File: src/rtl/hazard_pkg.sv
// Shared types for the ID/EX hazard scoreboard: register index type,
// stall cause encoding and the register-match rule used by all hazard checks.
package hazard_pkg;

    localparam int REG_IDX_W = 5;

    typedef logic [REG_IDX_W-1:0] reg_idx_t;

    typedef enum logic [2:0] {
        NONE     = 3'd0,
        LOAD_USE = 3'd1,
        LONG_RAW = 3'd2,
        LONG_WAW = 3'd3,
        STRUCT   = 3'd4
    } stall_cause_e;

    // Two indices collide unless they are the hardwired-zero register.
    function automatic logic reg_match(input reg_idx_t a, input reg_idx_t b, input logic x0_hw);
        return (a == b) && !(x0_hw && (a == '0));
    endfunction

endpackage

File: src/rtl/hazard_scoreboard_if.sv
// ID/EX-side signals seen by the hazard scoreboard. The pipeline drives the
// master side; the scoreboard sits on the slave side.
interface hazard_scoreboard_if #(
    parameter int CNT_W = 32
);
    import hazard_pkg::*;

    logic             id_valid;
    reg_idx_t         id_rs1;
    reg_idx_t         id_rs2;
    logic             id_rs1_used;
    logic             id_rs2_used;
    reg_idx_t         id_rd;
    logic             id_reg_write;
    logic             id_is_long;
    logic             ex_valid;
    logic             ex_mem_read;
    reg_idx_t         ex_rd;
    logic             branch_flush;

    logic             stall;
    logic             pc_write;
    logic             if_id_write;
    logic             id_ex_bubble;
    logic             if_id_flush;
    logic             long_busy;
    stall_cause_e     stall_cause;
    logic [CNT_W-1:0] stall_count;

    modport master (
        output id_valid, id_rs1, id_rs2, id_rs1_used, id_rs2_used, id_rd,
               id_reg_write, id_is_long, ex_valid, ex_mem_read, ex_rd, branch_flush,
        input  stall, pc_write, if_id_write, id_ex_bubble, if_id_flush,
               long_busy, stall_cause, stall_count
    );

    modport slave (
        input  id_valid, id_rs1, id_rs2, id_rs1_used, id_rs2_used, id_rd,
               id_reg_write, id_is_long, ex_valid, ex_mem_read, ex_rd, branch_flush,
        output stall, pc_write, if_id_write, id_ex_bubble, if_id_flush,
               long_busy, stall_cause, stall_count
    );

endinterface

File: src/rtl/long_op_tracker.sv
// Tracks the single in-flight multi-cycle (mul/div) op: remaining latency,
// destination and whether it writes, and flags RAW/WAW collisions with ID.
module long_op_tracker
    import hazard_pkg::*;
#(
    parameter int LONG_LAT     = 4,
    parameter int X0_HARDWIRED = 1
) (
    input  logic     clk,
    input  logic     rst,
    input  logic     issue,
    input  logic     id_valid,
    input  reg_idx_t id_rs1,
    input  logic     id_rs1_used,
    input  reg_idx_t id_rs2,
    input  logic     id_rs2_used,
    input  reg_idx_t id_rd,
    input  logic     id_reg_write,
    output logic     busy,
    output logic     raw_hit,
    output logic     waw_hit
);

    localparam logic [3:0] LAT   = 4'(LONG_LAT);
    localparam logic       X0_HW = (X0_HARDWIRED != 0);

    logic [3:0] long_cnt;
    reg_idx_t   long_rd;
    logic       long_wr;
    logic       pending;

    // Load latency on issue, otherwise count down to idle; rd/wr persist.
    always_ff @(posedge clk or posedge rst) begin
        if (rst) begin
            long_cnt <= '0;
            long_rd  <= '0;
            long_wr  <= 1'b0;
        end else if (issue) begin
            long_cnt <= LAT;
            long_rd  <= id_rd;
            long_wr  <= id_reg_write && ((id_rd != '0) || !X0_HW);
        end else if (long_cnt != 4'd0) begin
            long_cnt <= long_cnt - 4'd1;
        end
    end

    // At long_cnt==1 the result is on the forwarding path, so only >1 blocks.
    assign pending = (long_cnt > 4'd1) && long_wr && id_valid;
    assign busy    = (long_cnt != 4'd0);
    assign raw_hit = pending &&
                     ((id_rs1_used && reg_match(long_rd, id_rs1, X0_HW)) ||
                      (id_rs2_used && reg_match(long_rd, id_rs2, X0_HW)));
    assign waw_hit = pending && id_reg_write && reg_match(long_rd, id_rd, X0_HW);

endmodule

File: src/rtl/hazard_scoreboard.sv
// Hazard controller between ID and EX: load-use, long-op RAW/WAW and
// structural stalls, branch flush, stall cause and saturating stall counter.
module hazard_scoreboard
    import hazard_pkg::*;
#(
    parameter int LOAD_USE_STALL = 1,
    parameter int LONG_LAT       = 4,
    parameter int CNT_W          = 32,
    parameter int X0_HARDWIRED   = 1
) (
    input  logic                clk,
    input  logic                rst,
    hazard_scoreboard_if.slave  bus
);

    localparam logic [1:0] LU_INIT = 2'(LOAD_USE_STALL - 1);
    localparam logic       X0_HW   = (X0_HARDWIRED != 0);

    logic         [1:0] lu_cnt;
    logic               lu_cond;
    logic               lu_hit;
    logic               long_busy;
    logic               raw_hit;
    logic               waw_hit;
    logic               struct_hit;
    logic               stall_int;
    logic               issue;
    stall_cause_e       cause;
    logic   [CNT_W-1:0] stall_count;

    assign lu_cond = bus.id_valid && bus.ex_valid && bus.ex_mem_read &&
                     ((bus.id_rs1_used && reg_match(bus.ex_rd, bus.id_rs1, X0_HW)) ||
                      (bus.id_rs2_used && reg_match(bus.ex_rd, bus.id_rs2, X0_HW)));
    assign lu_hit     = lu_cond || (lu_cnt != 2'd0);
    assign struct_hit = long_busy && bus.id_is_long && bus.id_valid;
    // rst gating keeps the outputs at their idle values while reset is held.
    assign stall_int  = (lu_hit || raw_hit || waw_hit || struct_hit) &&
                        !bus.branch_flush && !rst;
    assign issue      = bus.id_valid && bus.id_is_long && !stall_int && !bus.branch_flush;

    long_op_tracker #(
        .LONG_LAT     (LONG_LAT),
        .X0_HARDWIRED (X0_HARDWIRED)
    ) u_long (
        .clk          (clk),
        .rst          (rst),
        .issue        (issue),
        .id_valid     (bus.id_valid),
        .id_rs1       (bus.id_rs1),
        .id_rs1_used  (bus.id_rs1_used),
        .id_rs2       (bus.id_rs2),
        .id_rs2_used  (bus.id_rs2_used),
        .id_rd        (bus.id_rd),
        .id_reg_write (bus.id_reg_write),
        .busy         (long_busy),
        .raw_hit      (raw_hit),
        .waw_hit      (waw_hit)
    );

    // Load-use extension counter; a flush abandons any remaining stall.
    always_ff @(posedge clk or posedge rst) begin
        if (rst) begin
            lu_cnt <= 2'd0;
        end else if (bus.branch_flush) begin
            lu_cnt <= 2'd0;
        end else if (lu_cond && (lu_cnt == 2'd0)) begin
            lu_cnt <= LU_INIT;
        end else if (lu_cnt != 2'd0) begin
            lu_cnt <= lu_cnt - 2'd1;
        end
    end

    // Saturating count of cycles the front end was held.
    always_ff @(posedge clk or posedge rst) begin
        if (rst) begin
            stall_count <= '0;
        end else if (stall_int && (stall_count != '1)) begin
            stall_count <= stall_count + CNT_W'(1);
        end
    end

    // Highest-priority active hazard names the stall.
    always_comb begin
        cause = NONE;
        if (stall_int) begin
            if (lu_hit)       cause = LOAD_USE;
            else if (raw_hit) cause = LONG_RAW;
            else if (waw_hit) cause = LONG_WAW;
            else              cause = STRUCT;
        end
    end

    assign bus.stall        = stall_int;
    assign bus.pc_write     = !stall_int;
    assign bus.if_id_write  = !stall_int;
    assign bus.id_ex_bubble = !rst && (stall_int || bus.branch_flush);
    assign bus.if_id_flush  = !rst && bus.branch_flush;
    assign bus.long_busy    = long_busy;
    assign bus.stall_cause  = cause;
    assign bus.stall_count  = stall_count;

endmodule

File: src/flat_wrapper.sv
// flat-port wrapper written by rule: the top's interface ports become plain ports
module hazard_scoreboard_flat import hazard_pkg::*;
#(
    parameter int LOAD_USE_STALL = 1,
    parameter int LONG_LAT       = 4,
    parameter int CNT_W          = 32,
    parameter int X0_HARDWIRED   = 1
)
  (clk, rst, bus_id_valid, bus_id_rs1, bus_id_rs2, bus_id_rs1_used, bus_id_rs2_used, bus_id_rd, bus_id_reg_write, bus_id_is_long, bus_ex_valid, bus_ex_mem_read, bus_ex_rd, bus_branch_flush, bus_stall, bus_pc_write, bus_if_id_write, bus_id_ex_bubble, bus_if_id_flush, bus_long_busy, bus_stall_cause, bus_stall_count);
  hazard_scoreboard_if #(.CNT_W(CNT_W)) bus_i ();
  input  logic clk;
  input  logic rst;
  input wire logic [$bits(bus_i.id_valid)-1:0] bus_id_valid;
  input wire logic [$bits(bus_i.id_rs1)-1:0] bus_id_rs1;
  input wire logic [$bits(bus_i.id_rs2)-1:0] bus_id_rs2;
  input wire logic [$bits(bus_i.id_rs1_used)-1:0] bus_id_rs1_used;
  input wire logic [$bits(bus_i.id_rs2_used)-1:0] bus_id_rs2_used;
  input wire logic [$bits(bus_i.id_rd)-1:0] bus_id_rd;
  input wire logic [$bits(bus_i.id_reg_write)-1:0] bus_id_reg_write;
  input wire logic [$bits(bus_i.id_is_long)-1:0] bus_id_is_long;
  input wire logic [$bits(bus_i.ex_valid)-1:0] bus_ex_valid;
  input wire logic [$bits(bus_i.ex_mem_read)-1:0] bus_ex_mem_read;
  input wire logic [$bits(bus_i.ex_rd)-1:0] bus_ex_rd;
  input wire logic [$bits(bus_i.branch_flush)-1:0] bus_branch_flush;
  output wire logic [$bits(bus_i.stall)-1:0] bus_stall;
  output wire logic [$bits(bus_i.pc_write)-1:0] bus_pc_write;
  output wire logic [$bits(bus_i.if_id_write)-1:0] bus_if_id_write;
  output wire logic [$bits(bus_i.id_ex_bubble)-1:0] bus_id_ex_bubble;
  output wire logic [$bits(bus_i.if_id_flush)-1:0] bus_if_id_flush;
  output wire logic [$bits(bus_i.long_busy)-1:0] bus_long_busy;
  output wire logic [$bits(bus_i.stall_cause)-1:0] bus_stall_cause;
  output wire logic [$bits(bus_i.stall_count)-1:0] bus_stall_count;
  assign bus_i.id_valid = bus_id_valid;
  assign bus_i.id_rs1 = bus_id_rs1;
  assign bus_i.id_rs2 = bus_id_rs2;
  assign bus_i.id_rs1_used = bus_id_rs1_used;
  assign bus_i.id_rs2_used = bus_id_rs2_used;
  assign bus_i.id_rd = bus_id_rd;
  assign bus_i.id_reg_write = bus_id_reg_write;
  assign bus_i.id_is_long = bus_id_is_long;
  assign bus_i.ex_valid = bus_ex_valid;
  assign bus_i.ex_mem_read = bus_ex_mem_read;
  assign bus_i.ex_rd = bus_ex_rd;
  assign bus_i.branch_flush = bus_branch_flush;
  assign bus_stall = bus_i.stall;
  assign bus_pc_write = bus_i.pc_write;
  assign bus_if_id_write = bus_i.if_id_write;
  assign bus_id_ex_bubble = bus_i.id_ex_bubble;
  assign bus_if_id_flush = bus_i.if_id_flush;
  assign bus_long_busy = bus_i.long_busy;
  assign bus_stall_cause = bus_i.stall_cause;
  assign bus_stall_count = bus_i.stall_count;
  hazard_scoreboard #(.LOAD_USE_STALL(LOAD_USE_STALL), .LONG_LAT(LONG_LAT), .CNT_W(CNT_W), .X0_HARDWIRED(X0_HARDWIRED)) u_core (.clk(clk), .rst(rst), .bus(bus_i));
endmodule
File: config.mk
export PLATFORM = ihp-sg13g2
export DESIGN_NAME = hazard_scoreboard_flat
export DESIGN_NICKNAME = d
export VERILOG_FILES = /design/src/rtl/hazard_pkg.sv /design/src/rtl/hazard_scoreboard_if.sv /design/src/rtl/long_op_tracker.sv /design/src/rtl/hazard_scoreboard.sv /design/src/flat_wrapper.sv
export SDC_FILE = /design/constraint.sdc
export NUM_CORES = 1
export LEC_CHECK = 0
export BUFFER_PORTS_ARGS = -buffer_cell sg13g2_buf_2
export CAP_MARGIN = 20
export CORE_UTILIZATION = 33
export CTS_CLUSTER_DIAMETER = 80
export DETAILED_ROUTE_END_ITERATION = 7
export PLACE_DENSITY = 0.66
export SYNTH_ARGS = -nofsm -noshare
export SYNTH_HDL_FRONTEND = slang
export SYNTH_SLANG_ARGS = --single-unit
File: constraint.sdc
create_clock -name clk -period 4.6 [get_ports clk]
set_input_delay 0.23 -clock clk [delete_from_list [all_inputs] [get_ports clk]]
set_output_delay 0.23 -clock clk [all_outputs]
set_load 0.01 [all_outputs]
---- Word level (Yosys, flattened, before mapping) ----
Index checks and enable logic that the tools add are counted.
storage, ports and cells
  bits in registers ....................... 44
  output and inout bits ................... 41
  word-level logic and storage cells ...... 73
cells by class
  add/subtract/negate cells ............... 3
  order comparisons ....................... 1
  equal/unequal tests ..................... 6
  mux-type cells .......................... 9
  reductions and logical operators ........ 49
operator list
  operator                                                               count
  32-bit by 1-bit adder with 32-bit output (second input constant)       1
  32-bit inequality test (second input constant)                         1
  1-bit logical AND                                                      29
  5-bit == test                                                          5
  3-bit 2-to-1 mux                                                       4
  5-bit zero test                                                        2
  4-bit 2-to-1 mux                                                       2
  1-bit logical OR                                                       7
  2-bit 2-to-1 mux                                                       3
  1-bit zero test                                                        5
  5-bit nonzero test                                                     1
  4-bit by 1-bit > comparator with 1-bit output (second input constant)  1
  2-bit nonzero test                                                     2
  4-bit nonzero test                                                     1
  4-bit by 1-bit subtractor with 4-bit output (second input constant)    1
  3-bit nonzero test                                                     1
  2-bit zero test                                                        1
  2-bit by 1-bit subtractor with 2-bit output (second input constant)    1

---- Logic depth before layout (Yosys ltp) ----
Gate-level depths: netlist of run 1.
  word-level depth ........................ 16
  depth in mapped cells ................... 9
  gate-level depth less buffers ........... 7

---- By module ----
A second synthesis of run 1 with hierarchy kept.
unflattened totals
  cell total of the unflattened synthesis .. 245
  area total of the unflattened synthesis .. 4526.9 um2
modules (own cells, without submodules)
  module             instances  cells an instance  area an instance (um2)  seq. area each (um2)
  hazard_scoreboard  1          183                3411.0                  1665.6
  long_op_tracker    1          62                 1115.9                  489.9

---- Worst setup path before layout of run 1 ----
No wires, ideal clock.
  path type ............................... input -> register
  from .................................... input port rst
  to ...................................... register u_core.stall_count[5], in the netlist u_core.bus.stall_count[5]
  setup time .............................. 0.124 ns
  arrival ................................. 1.595 ns
  required time ........................... 4.476 ns
  setup slack ............................. 2.881 ns
  stages .................................. 6
  path through ............................ inv_1 > nand2_1 > nor2_1 > nand4_1 > nor3_1 > xor2_1
between the ends
  cells in the longest elaborated chain, start to end .. 3
RTL lines
  what                  line                     text
  from (decl)           flat_wrapper.sv:12       input logic rst;
  1-bit zero test       hazard_scoreboard.sv:38  !bus.branch_flush && !rst;
  1-bit logical AND     hazard_scoreboard.sv:38
  1-bit logical AND     hazard_scoreboard.sv:77  end else if (stall_int && (stall_count != '1)) begin
  to (signal assigned)  hazard_scoreboard.sv:78  stall_count <= stall_count + CNT_W'(1);
  to (decl)             hazard_scoreboard.sv:29  logic [CNT_W-1:0] stall_count;
Every way passes these cells.
A chain may end at the register's enable or synchronous reset.

---- Worst setup path after layout of run 1 ----
  from .................................... register u_core.u_long.long_rd[1]
  to ...................................... output port bus_stall
between the ends
  cells in the longest elaborated chain, start to end .. 11
RTL lines
  what                                         line                                          text
  from (decl)                                  long_op_tracker.sv:28                         reg_idx_t long_rd;
  from (signal assigned)                       long_op_tracker.sv:40                         long_rd <= id_rd;
  5-bit zero test                              hazard_pkg.sv:19                              return (a == b) && !(x0_hw && (a == '0));
  1-bit zero test                              hazard_pkg.sv:19
  1-bit logical AND                            hazard_pkg.sv:19
  1-bit logical AND, on equally long branches  long_op_tracker.sv:51, long_op_tracker.sv:52
  1-bit logical OR                             long_op_tracker.sv:51                         ((id_rs1_used && reg_match(long_rd, id_rs1, X0_HW)) ||
  1-bit logical AND                            long_op_tracker.sv:50                         assign raw_hit = pending &&
  1-bit logical OR                             hazard_scoreboard.sv:37                       assign stall_int = (lu_hit || raw_hit || waw_hit || struct_hit) &&
  1-bit logical OR * (2 in series)             hazard_scoreboard.sv:37
  1-bit logical AND *                          hazard_scoreboard.sv:37
  1-bit logical AND *                          hazard_scoreboard.sv:38
  to (decl)                                    flat_wrapper.sv:25                            output wire logic [$bits(bus_i.stall)-1:0] bus_stall;
Every way passes the cells marked *; elsewhere a longest branch is shown, timed or not.

==> flow_metrics.env, run 1 <==
export IMPL_postCtsSetupRepairBufs=0
export IMPL_wl_metal3_mm=4.314
export IMPL_clk_latency_ns=0.23
export IMPL_cts_buffers=9
export IMPL_initial_core_util=0.3430
export IMPL_synth_cell_types=30
export IMPL_end_kind="output pin"
export IMPL_dieWidth_um=152.5
export IMPL_syn_avg_cell_area_sq_um=17.39
export IMPL_syn_area_sq_um=4556
export IMPL_htreeDepth=3
export IMPL_grt_overflow=0
export IMPL_cts_max_path_buffers=2
export IMPL_setup_violations=0
export IMPL_cts_tree="built"
export IMPL_yosys_warnings=1
export IMPL_worst_slew_pin_slew_ns=0.3221
export IMPL_setup_tns_ns=0
export IMPL_arrival_ns=1.78
export IMPL_status="completed"
export IMPL_finalCritPeriodShare=0.4370
export IMPL_hold_ws_ns=0.1264
export IMPL_antennaDiodeCount=0
export IMPL_grt_pass1_vias=2254
export IMPL_root_buffer="buf_4"
export IMPL_syn_to_final_growth_pct=17.12
export IMPL_core_area_sq_um=13280
export IMPL_ys_seq_area_frac=0.4731
export IMPL_finClkSkew_ns=0.005765
export IMPL_synth_seq_cells=44
export IMPL_track_usage=0.05581
export IMPL_slew_headroom=0.8716
export IMPL_io_buffers=70
export IMPL_start_kind="flop"
export IMPL_leakagePower_nw=519.5
export IMPL_routed_wl_mm=9.126
export IMPL_hold_class="primary input to flop"
export IMPL_max_cap_violations=0
export IMPL_min_period_ns=2.010
export IMPL_grt_pass1_wl_mm=14.68
export IMPL_drc=0
export IMPL_fmax_mhz=497.4
export IMPL_dieArea_sq_um=23260
export IMPL_ctsResizeCount=0
export IMPL_antenna_found_initial=0
export IMPL_pre_cts_ws_ns=2.657
export IMPL_layout_drive_gt1_share=0.2393
export IMPL_final_common_cell="buf_2"
export IMPL_maxSlewViolCount=0
export IMPL_cp_required_ns=4.37
export IMPL_first_pass_iters=4
export IMPL_antenna_left=0
export IMPL_placed_cell_area_sq_um=5184
export IMPL_syn_inst=262
export IMPL_first_iter_violations=114
export IMPL_final_util=0.4018
export IMPL_top_level_ports=71
export IMPL_final_cell_area_sq_um=5336
export IMPL_hold_viol=0
export IMPL_place_gp_congestion=0.5452
export IMPL_grt_max_degree=9
export IMPL_num_vias=2081
export IMPL_nNetsFinal=379
export IMPL_fp_row_count=30
export IMPL_path_max_fanout=8
export IMPL_holdBufCountCts=0
export IMPL_rsz0062_at_grt="no"
export IMPL_final_cell_mix="buf_2 (70), dfrbpq_1 (44), xor2_1 (40)"
export IMPL_critPathKind="flop to output pin"
export IMPL_cts_sinks=44
export IMPL_syn_num_nets=292
export IMPL_die_h_um=152.5
export IMPL_peakVddDrop_mv=1.729
export IMPL_avgRoutedWirePerCell_um=26.00
export IMPL_drv_fanout=0
export IMPL_wl_metal4_um=84
export IMPL_wl_metal2_mm=4.728
export IMPL_layout_setup_ws_ns=2.590
export IMPL_clk_pin_slew_ns=0.04
export IMPL_tap_cells=0
export IMPL_powerDensity_nw_per_um2=176.2
export IMPL_vias_per_cell=5.929
export IMPL_dp_hpwl_mm=7.539
[layer usage]
layer / share of wire / GRT usage
Metal5: 0 / 0
Metal4: 0.0092 / 0
Metal3: 0.47 / 0.09530
Metal2: 0.52 / 0.1321
[kinds of logic after synthesis]
logic type	Yosys count	share of synthesized area
AND/OR/NAND/NOR	117	0.2505
XOR/XNOR	53	0.1689
flip-flops	44	0.4731
buffers and inverters	27	0.04699
AO/OA/AOI/OAI	13	0.02866
multiplexers	8	0.03186
[cells in the mapped netlist]
library cell / instances / area share
nor4_2: 2 / 0.0096
nand4_1: 9 / 0.022
a21oi_2: 1 / 0.0032
a21oi_1: 3 / 0.0060
a21o_1: 1 / 0.0028
or4_1: 1 / 0.0032
nand2b_1: 4 / 0.0080
xor2_1: 40 / 0.13
or2_1: 4 / 0.0080
nand2_1: 14 / 0.022
nand3b_1: 1 / 0.0028
o21ai_1: 6 / 0.012
and2_1: 10 / 0.020
and4_1: 3 / 0.0096
xnor2_1: 13 / 0.041
nand3_1: 8 / 0.016
nor3_1: 23 / 0.046
buf_2: 2 / 0.0040
buf_1: 3 / 0.0048
buf_8: 2 / 0.010
dfrbpq_1: 44 / 0.47
buf_4: 2 / 0.0064
a22oi_1: 2 / 0.0048
nor2_2: 1 / 0.0024
nor4_1: 23 / 0.055
mux2_1: 8 / 0.032
nor2_1: 11 / 0.018
nor3_2: 1 / 0.0036
and3_1: 2 / 0.0056
inv_1: 18 / 0.022
[worst max-delay path, cell delays in order (launching register included)]
cell	delay, ns
dfrbpq_1	0.26
xor2_1	0.14
nor4_1	0.06
a22oi_1	0.14
a21oi_2	0.11
o21ai_1	0.13
buf_1	0.21
buf_1	0.18
buf_1	0.18
inv_1	0.05
buf_2	0.09
[where the power goes]
group | total, mW | internal [mW] | switching (mW)
combinational | 0.156 | 0.0824 | 0.0731
sequential | 0.627 | 0.582 | 0.0450
clock | 0.158 | 0.0744 | 0.0832
total | 0.940 | 0.738 | 0.201
[area by class of cell]
cell class	count	area, sq um
fill	839	7945
multi-input combinational	191	2186
clock buffer	9	130.6
inverter	18	97.98
sequential	44	2156
timing repair buffer	85	743.9
clock inverter	4	21.77
[state kept, by name, indices dropped and copies added (netlist names)]
name / cells
u_core.u_long.long_cnt: 4
u_core.u_long.long_rd: 5
u_core.bus.stall_count: 32
u_core.u_long.long_wr: 1
u_core.lu_cnt: 2
[final timing paths]
path                                                  startpoint                                      to  slack [ns]  cells after the start
setup / recovery            u_core.u_long.long_rd[1]$_DFFE_PP0P_                               bus_stall        2.59                     10
hold / removal                                  bus_branch_flush            u_core.lu_cnt[0]$_DFFE_PP0P_        0.13                      2
setup reg to reg           u_core.bus.stall_count[1]$_DFFE_PP0P_  u_core.bus.stall_count[17]$_DFFE_PP0P_        2.66                      9
hold reg to reg                     u_core.lu_cnt[0]$_DFFE_PP0P_            u_core.lu_cnt[0]$_DFFE_PP0P_        0.27                      1
max in group asynchronous                                    rst  u_core.bus.stall_count[10]$_DFFE_PP0P_        3.35                      6
min in group asynchronous                                    rst            u_core.lu_cnt[0]$_DFFE_PP0P_        0.45                      3
[per-stage QoR]
stage	instances	total power [mW]
after detailed placement	338	0.7906
after global placement	338	0.7859
after global routing	351	0.9879
after floorplan	262	0.7208
after CTS	351	0.9481
final	351	0.9402
(Power assumes the default switching activity.)
==> run 2, diff against run 1 <==
Settings changed: ABC_AREA set to 1, PLACE_DENSITY 0.66 to 0.68.
Clock period 4.6 ns to 1.61 ns, I/O delays scaled along.
==> run 2 against run 1 <==
  * The flow now finishes with violations (negative setup slack)
  * Global-route usage grew 0.17 points
  * Combinational power grew to 2.9 times the previous value
  * Non-clock buffer count grew 60
  * Power grew to 2.7 times the previous value
  * Worst setup slack lost 2.7 ns
  * Critical path depth grew 6
  * Utilization grew 4.4 points
  * Sequential power grew to 2.6 times the previous value
  * Highest routed layer is now Metal5
==> flow_metrics.env, run 2 <==
export IMPL_io_buffers=70
export IMPL_vias_per_cell=5.411
export IMPL_clk_latency_ns=0.23
export IMPL_yosysMostFrequentCell="dfrbpq_1"
export IMPL_drc=0
export IMPL_synth_area_leaders="dfrbpq_1 (46%), xnor2_1 (7.5%), nand2_1 (6.7%)"
export IMPL_track_usage=0.05755
export IMPL_start_kind="flop"
export IMPL_synthTopCellsByCount="dfrbpq_1 (44), inv_1 (43), nand2_1 (43)"
export IMPL_final_cells=470
export IMPL_grt_max_degree=9
export IMPL_rsz0062_at_grt="yes"
export IMPL_violations="negative setup slack"
export IMPL_nNetsFinal=498
export IMPL_layout_drive_gt1_share=0.2915
export IMPL_netSwitchingFraction=0.2124
export IMPL_multiInputGateArea_sq_um=2315
export IMPL_critPathBufInv=3
export IMPL_path_max_fanout=3
export IMPL_max_cap_violations=0
export IMPL_syn_to_final_growth_pct=32.62
export IMPL_syn_num_nets=347
export IMPL_placed_cells=418
export IMPL_top_level_ports=71
export IMPL_grt_pass1_wl_mm=15.78
export IMPL_end_kind="flop"
export IMPL_dp_hpwl_mm=7.878
export IMPL_finClkSkew_ns=0.003958
export IMPL_first_iter_violations=150
export IMPL_synth_seq_cells=44
export IMPL_power_total_mw=2.564
export IMPL_seq_area_sq_um=2166
export IMPL_max_flop_register="u_core.bus.stall_count"
export IMPL_initial_core_util=0.3359
export IMPL_yosysTopAreaCell="dfrbpq_1"
export IMPL_power_switching_mw=0.5447
export IMPL_grt_pass1_vias=2484
export IMPL_hold_ws_ns=0.04922
export IMPL_synthFlopType="dfrbpq_1"
export IMPL_comb_power_share=0.178
export IMPL_cts_buffers=9
export IMPL_cp_cell_sequence="nand2_2 -> nor2_2 -> nand2_2 -> nor2_2 -> nand3_1 -> nor3_2 -> nand4_1 -> buf_2 -> buf_1 -> nor2_2 -> nand2_2 -> nor3_2 -> nand2_2 -> buf_2 -> nand2_2 -> and2_1"
export IMPL_hold_class="primary input to flop"
export IMPL_antennaDiodeCount=0
export IMPL_ys_seq_area_frac=0.4619
export IMPL_syn_avg_cell_area_sq_um=14.72
export IMPL_dieArea_sq_um=23690
export IMPL_cp_depth=16
export IMPL_power_frac_seq=0.642
export IMPL_num_vias=2543
export IMPL_yosys_warnings=1
export IMPL_htreeDepth=3
export IMPL_crit_slowest_cell="dfrbpq_1"
export IMPL_r2r_cells=16
export IMPL_first_pass_iters=4
export IMPL_worst_slew_pin_slew_ns=0.2354
export IMPL_tap_cells=0
export IMPL_cts_sinks=44
export IMPL_hold_path_cell_count=3
export IMPL_min_period_ns=1.717
export IMPL_placed_cell_area_sq_um=5530
export IMPL_slew_headroom=0.9061
export IMPL_cp_required_ns=1.73
export IMPL_num_fill_cells=867
export IMPL_powerDensity_nw_per_um2=414.3
export IMPL_final_util=0.4455
export IMPL_cts_tree="built"
export IMPL_maxSlewViolCount=0
export IMPL_fp_row_count=31
export IMPL_critPathKind="flop to flop"
export IMPL_max_stage_delay_ns=0.19
export IMPL_peakVddDrop_mv=5.648
export IMPL_drv_fanout=0
export IMPL_hold_viol=0
export IMPL_leakagePower_nw=510.1
export IMPL_syn_inst=317
export IMPL_antenna_left=0
export IMPL_finalCritPeriodShare=1.066
export IMPL_routed_wl_mm=10.32
export IMPL_dieWidth_um=153.9
export IMPL_p_int_mw=2.019
export IMPL_clkPwrFrac=0.180
export IMPL_r2r_slack_ns=-0.11
export IMPL_place_gp_congestion=0.5020
export IMPL_layout_setup_ws_ns=-0.1070
export IMPL_crit_family="simple AND/OR/NAND/NOR gates"
export IMPL_root_buffer="buf_4"
export IMPL_clk_pin_slew_ns=0.05
export IMPL_syn_area_sq_um=4667
export IMPL_avgRoutedWirePerCell_um=21.95
export IMPL_largest_register_ffs=32
export IMPL_antenna_found_initial=0
export IMPL_synth_top_area_frac=0.4619
export IMPL_grt_overflow=0
export IMPL_fmax_mhz=582.4
export IMPL_reg_top3="u_core.bus.stall_count (32), u_core.u_long.long_rd (5), u_core.u_long.long_cnt (4)"
export IMPL_final_cell_area_sq_um=6189
export IMPL_die_h_um=153.9
export IMPL_setup_violations=22
export IMPL_final_common_cell="buf_2"
export IMPL_cts_max_path_buffers=2
export IMPL_synth_cell_types=26
export IMPL_status="complete, but fails checks"
export IMPL_core_area_sq_um=13890
export IMPL_arrival_ns=1.84
export IMPL_final_cell_mix="buf_2 (74), buf_1 (63), inv_1 (44)"
export IMPL_crit_path_frequent_cell="nand2_2"
==> run 2: layout make-up <==
class                      count  share of cell area
multi-input combinational    224              0.3741
sequential                    44              0.3500
clock buffer                   9             0.02111
inverter                      44             0.04046
timing repair buffer         145              0.2108
clock inverter                 4            0.003518
==> run 2: what timing repair did <==
action	4_1_cts	5_1_grt
resized for setup	12	34
setup buffers	20	21
endpoints found under the hold margin	1	0
pin swaps	1	9
endpoints found under the setup margin	30	37
hold buffers	1	0
==> run 2: power groups by stage <==
stage / clock network [mW] / logic, mW / registers (mW)
global placement: 0 / 0.404 / 1.65
global route: 0.515 / 0.514 / 1.66
CTS: 0.476 / 0.436 / 1.64
detailed placement: 0 / 0.417 / 1.66
floorplan: 0 / 0.238 / 1.66
finish: 0.461 / 0.458 / 1.65
==> run 2: cell families after synthesis <==
kind of cell              after synthesis  share of synthesized area
and+or+nand+nor                       147                     0.2694
buffers and inverters                  49                    0.06687
xor gates and xnor gates               40                     0.1244
muxes                                   2                   0.007776
AOI/OAI and AO/OA                      35                    0.06959
DFF                                    44                     0.4619
==> run 2: worst paths after layout <==
kind,start,endpoint
min in group asynchronous,rst,u_core.lu_cnt[1]$_DFFE_PP0P_
min,bus_id_rd[4],u_core.u_long.long_rd[4]$_DFFE_PP0P_
max reg2reg,u_core.bus.stall_count[1]$_DFFE_PP0P_,u_core.bus.stall_count[29]$_DFFE_PP0P_
max in group asynchronous,rst,u_core.bus.stall_count[11]$_DFFE_PP0P_
max,u_core.bus.stall_count[1]$_DFFE_PP0P_,u_core.bus.stall_count[29]$_DFFE_PP0P_
min reg2reg,u_core.u_long.long_cnt[0]$_DFFE_PP0P_,u_core.u_long.long_cnt[0]$_DFFE_PP0P_
==> run 2: metal layers <==
layer   track usage  vias up  share of wire  wire length [um]
Metal1            -     1357              -                 -
Metal2       0.1441     1119           0.52              5394
Metal3      0.09213       63           0.45              4688
Metal4            0        4          0.022               223
Metal5            0        -        0.00087                 9
==> run 2: per-stage QoR <==
stage,setup slack (ns),TNS [ns]
floorplan,0.03475,0
global placement,-0.02029,-0.04207
detailed placement,-0.1013,-1.432
CTS,-0.006128,-0.01727
finish,-0.1070,-0.9959
global route,-0.2259,-5.757
==> run 2: worst min-delay path: cells and delay by family <==
| kind | cells | cell delay, ns |
|---|---|---|
| AO/OA/AOI/OAI | 1 | 0.06 |
| buffers and inverters | 2 | 0.10 |
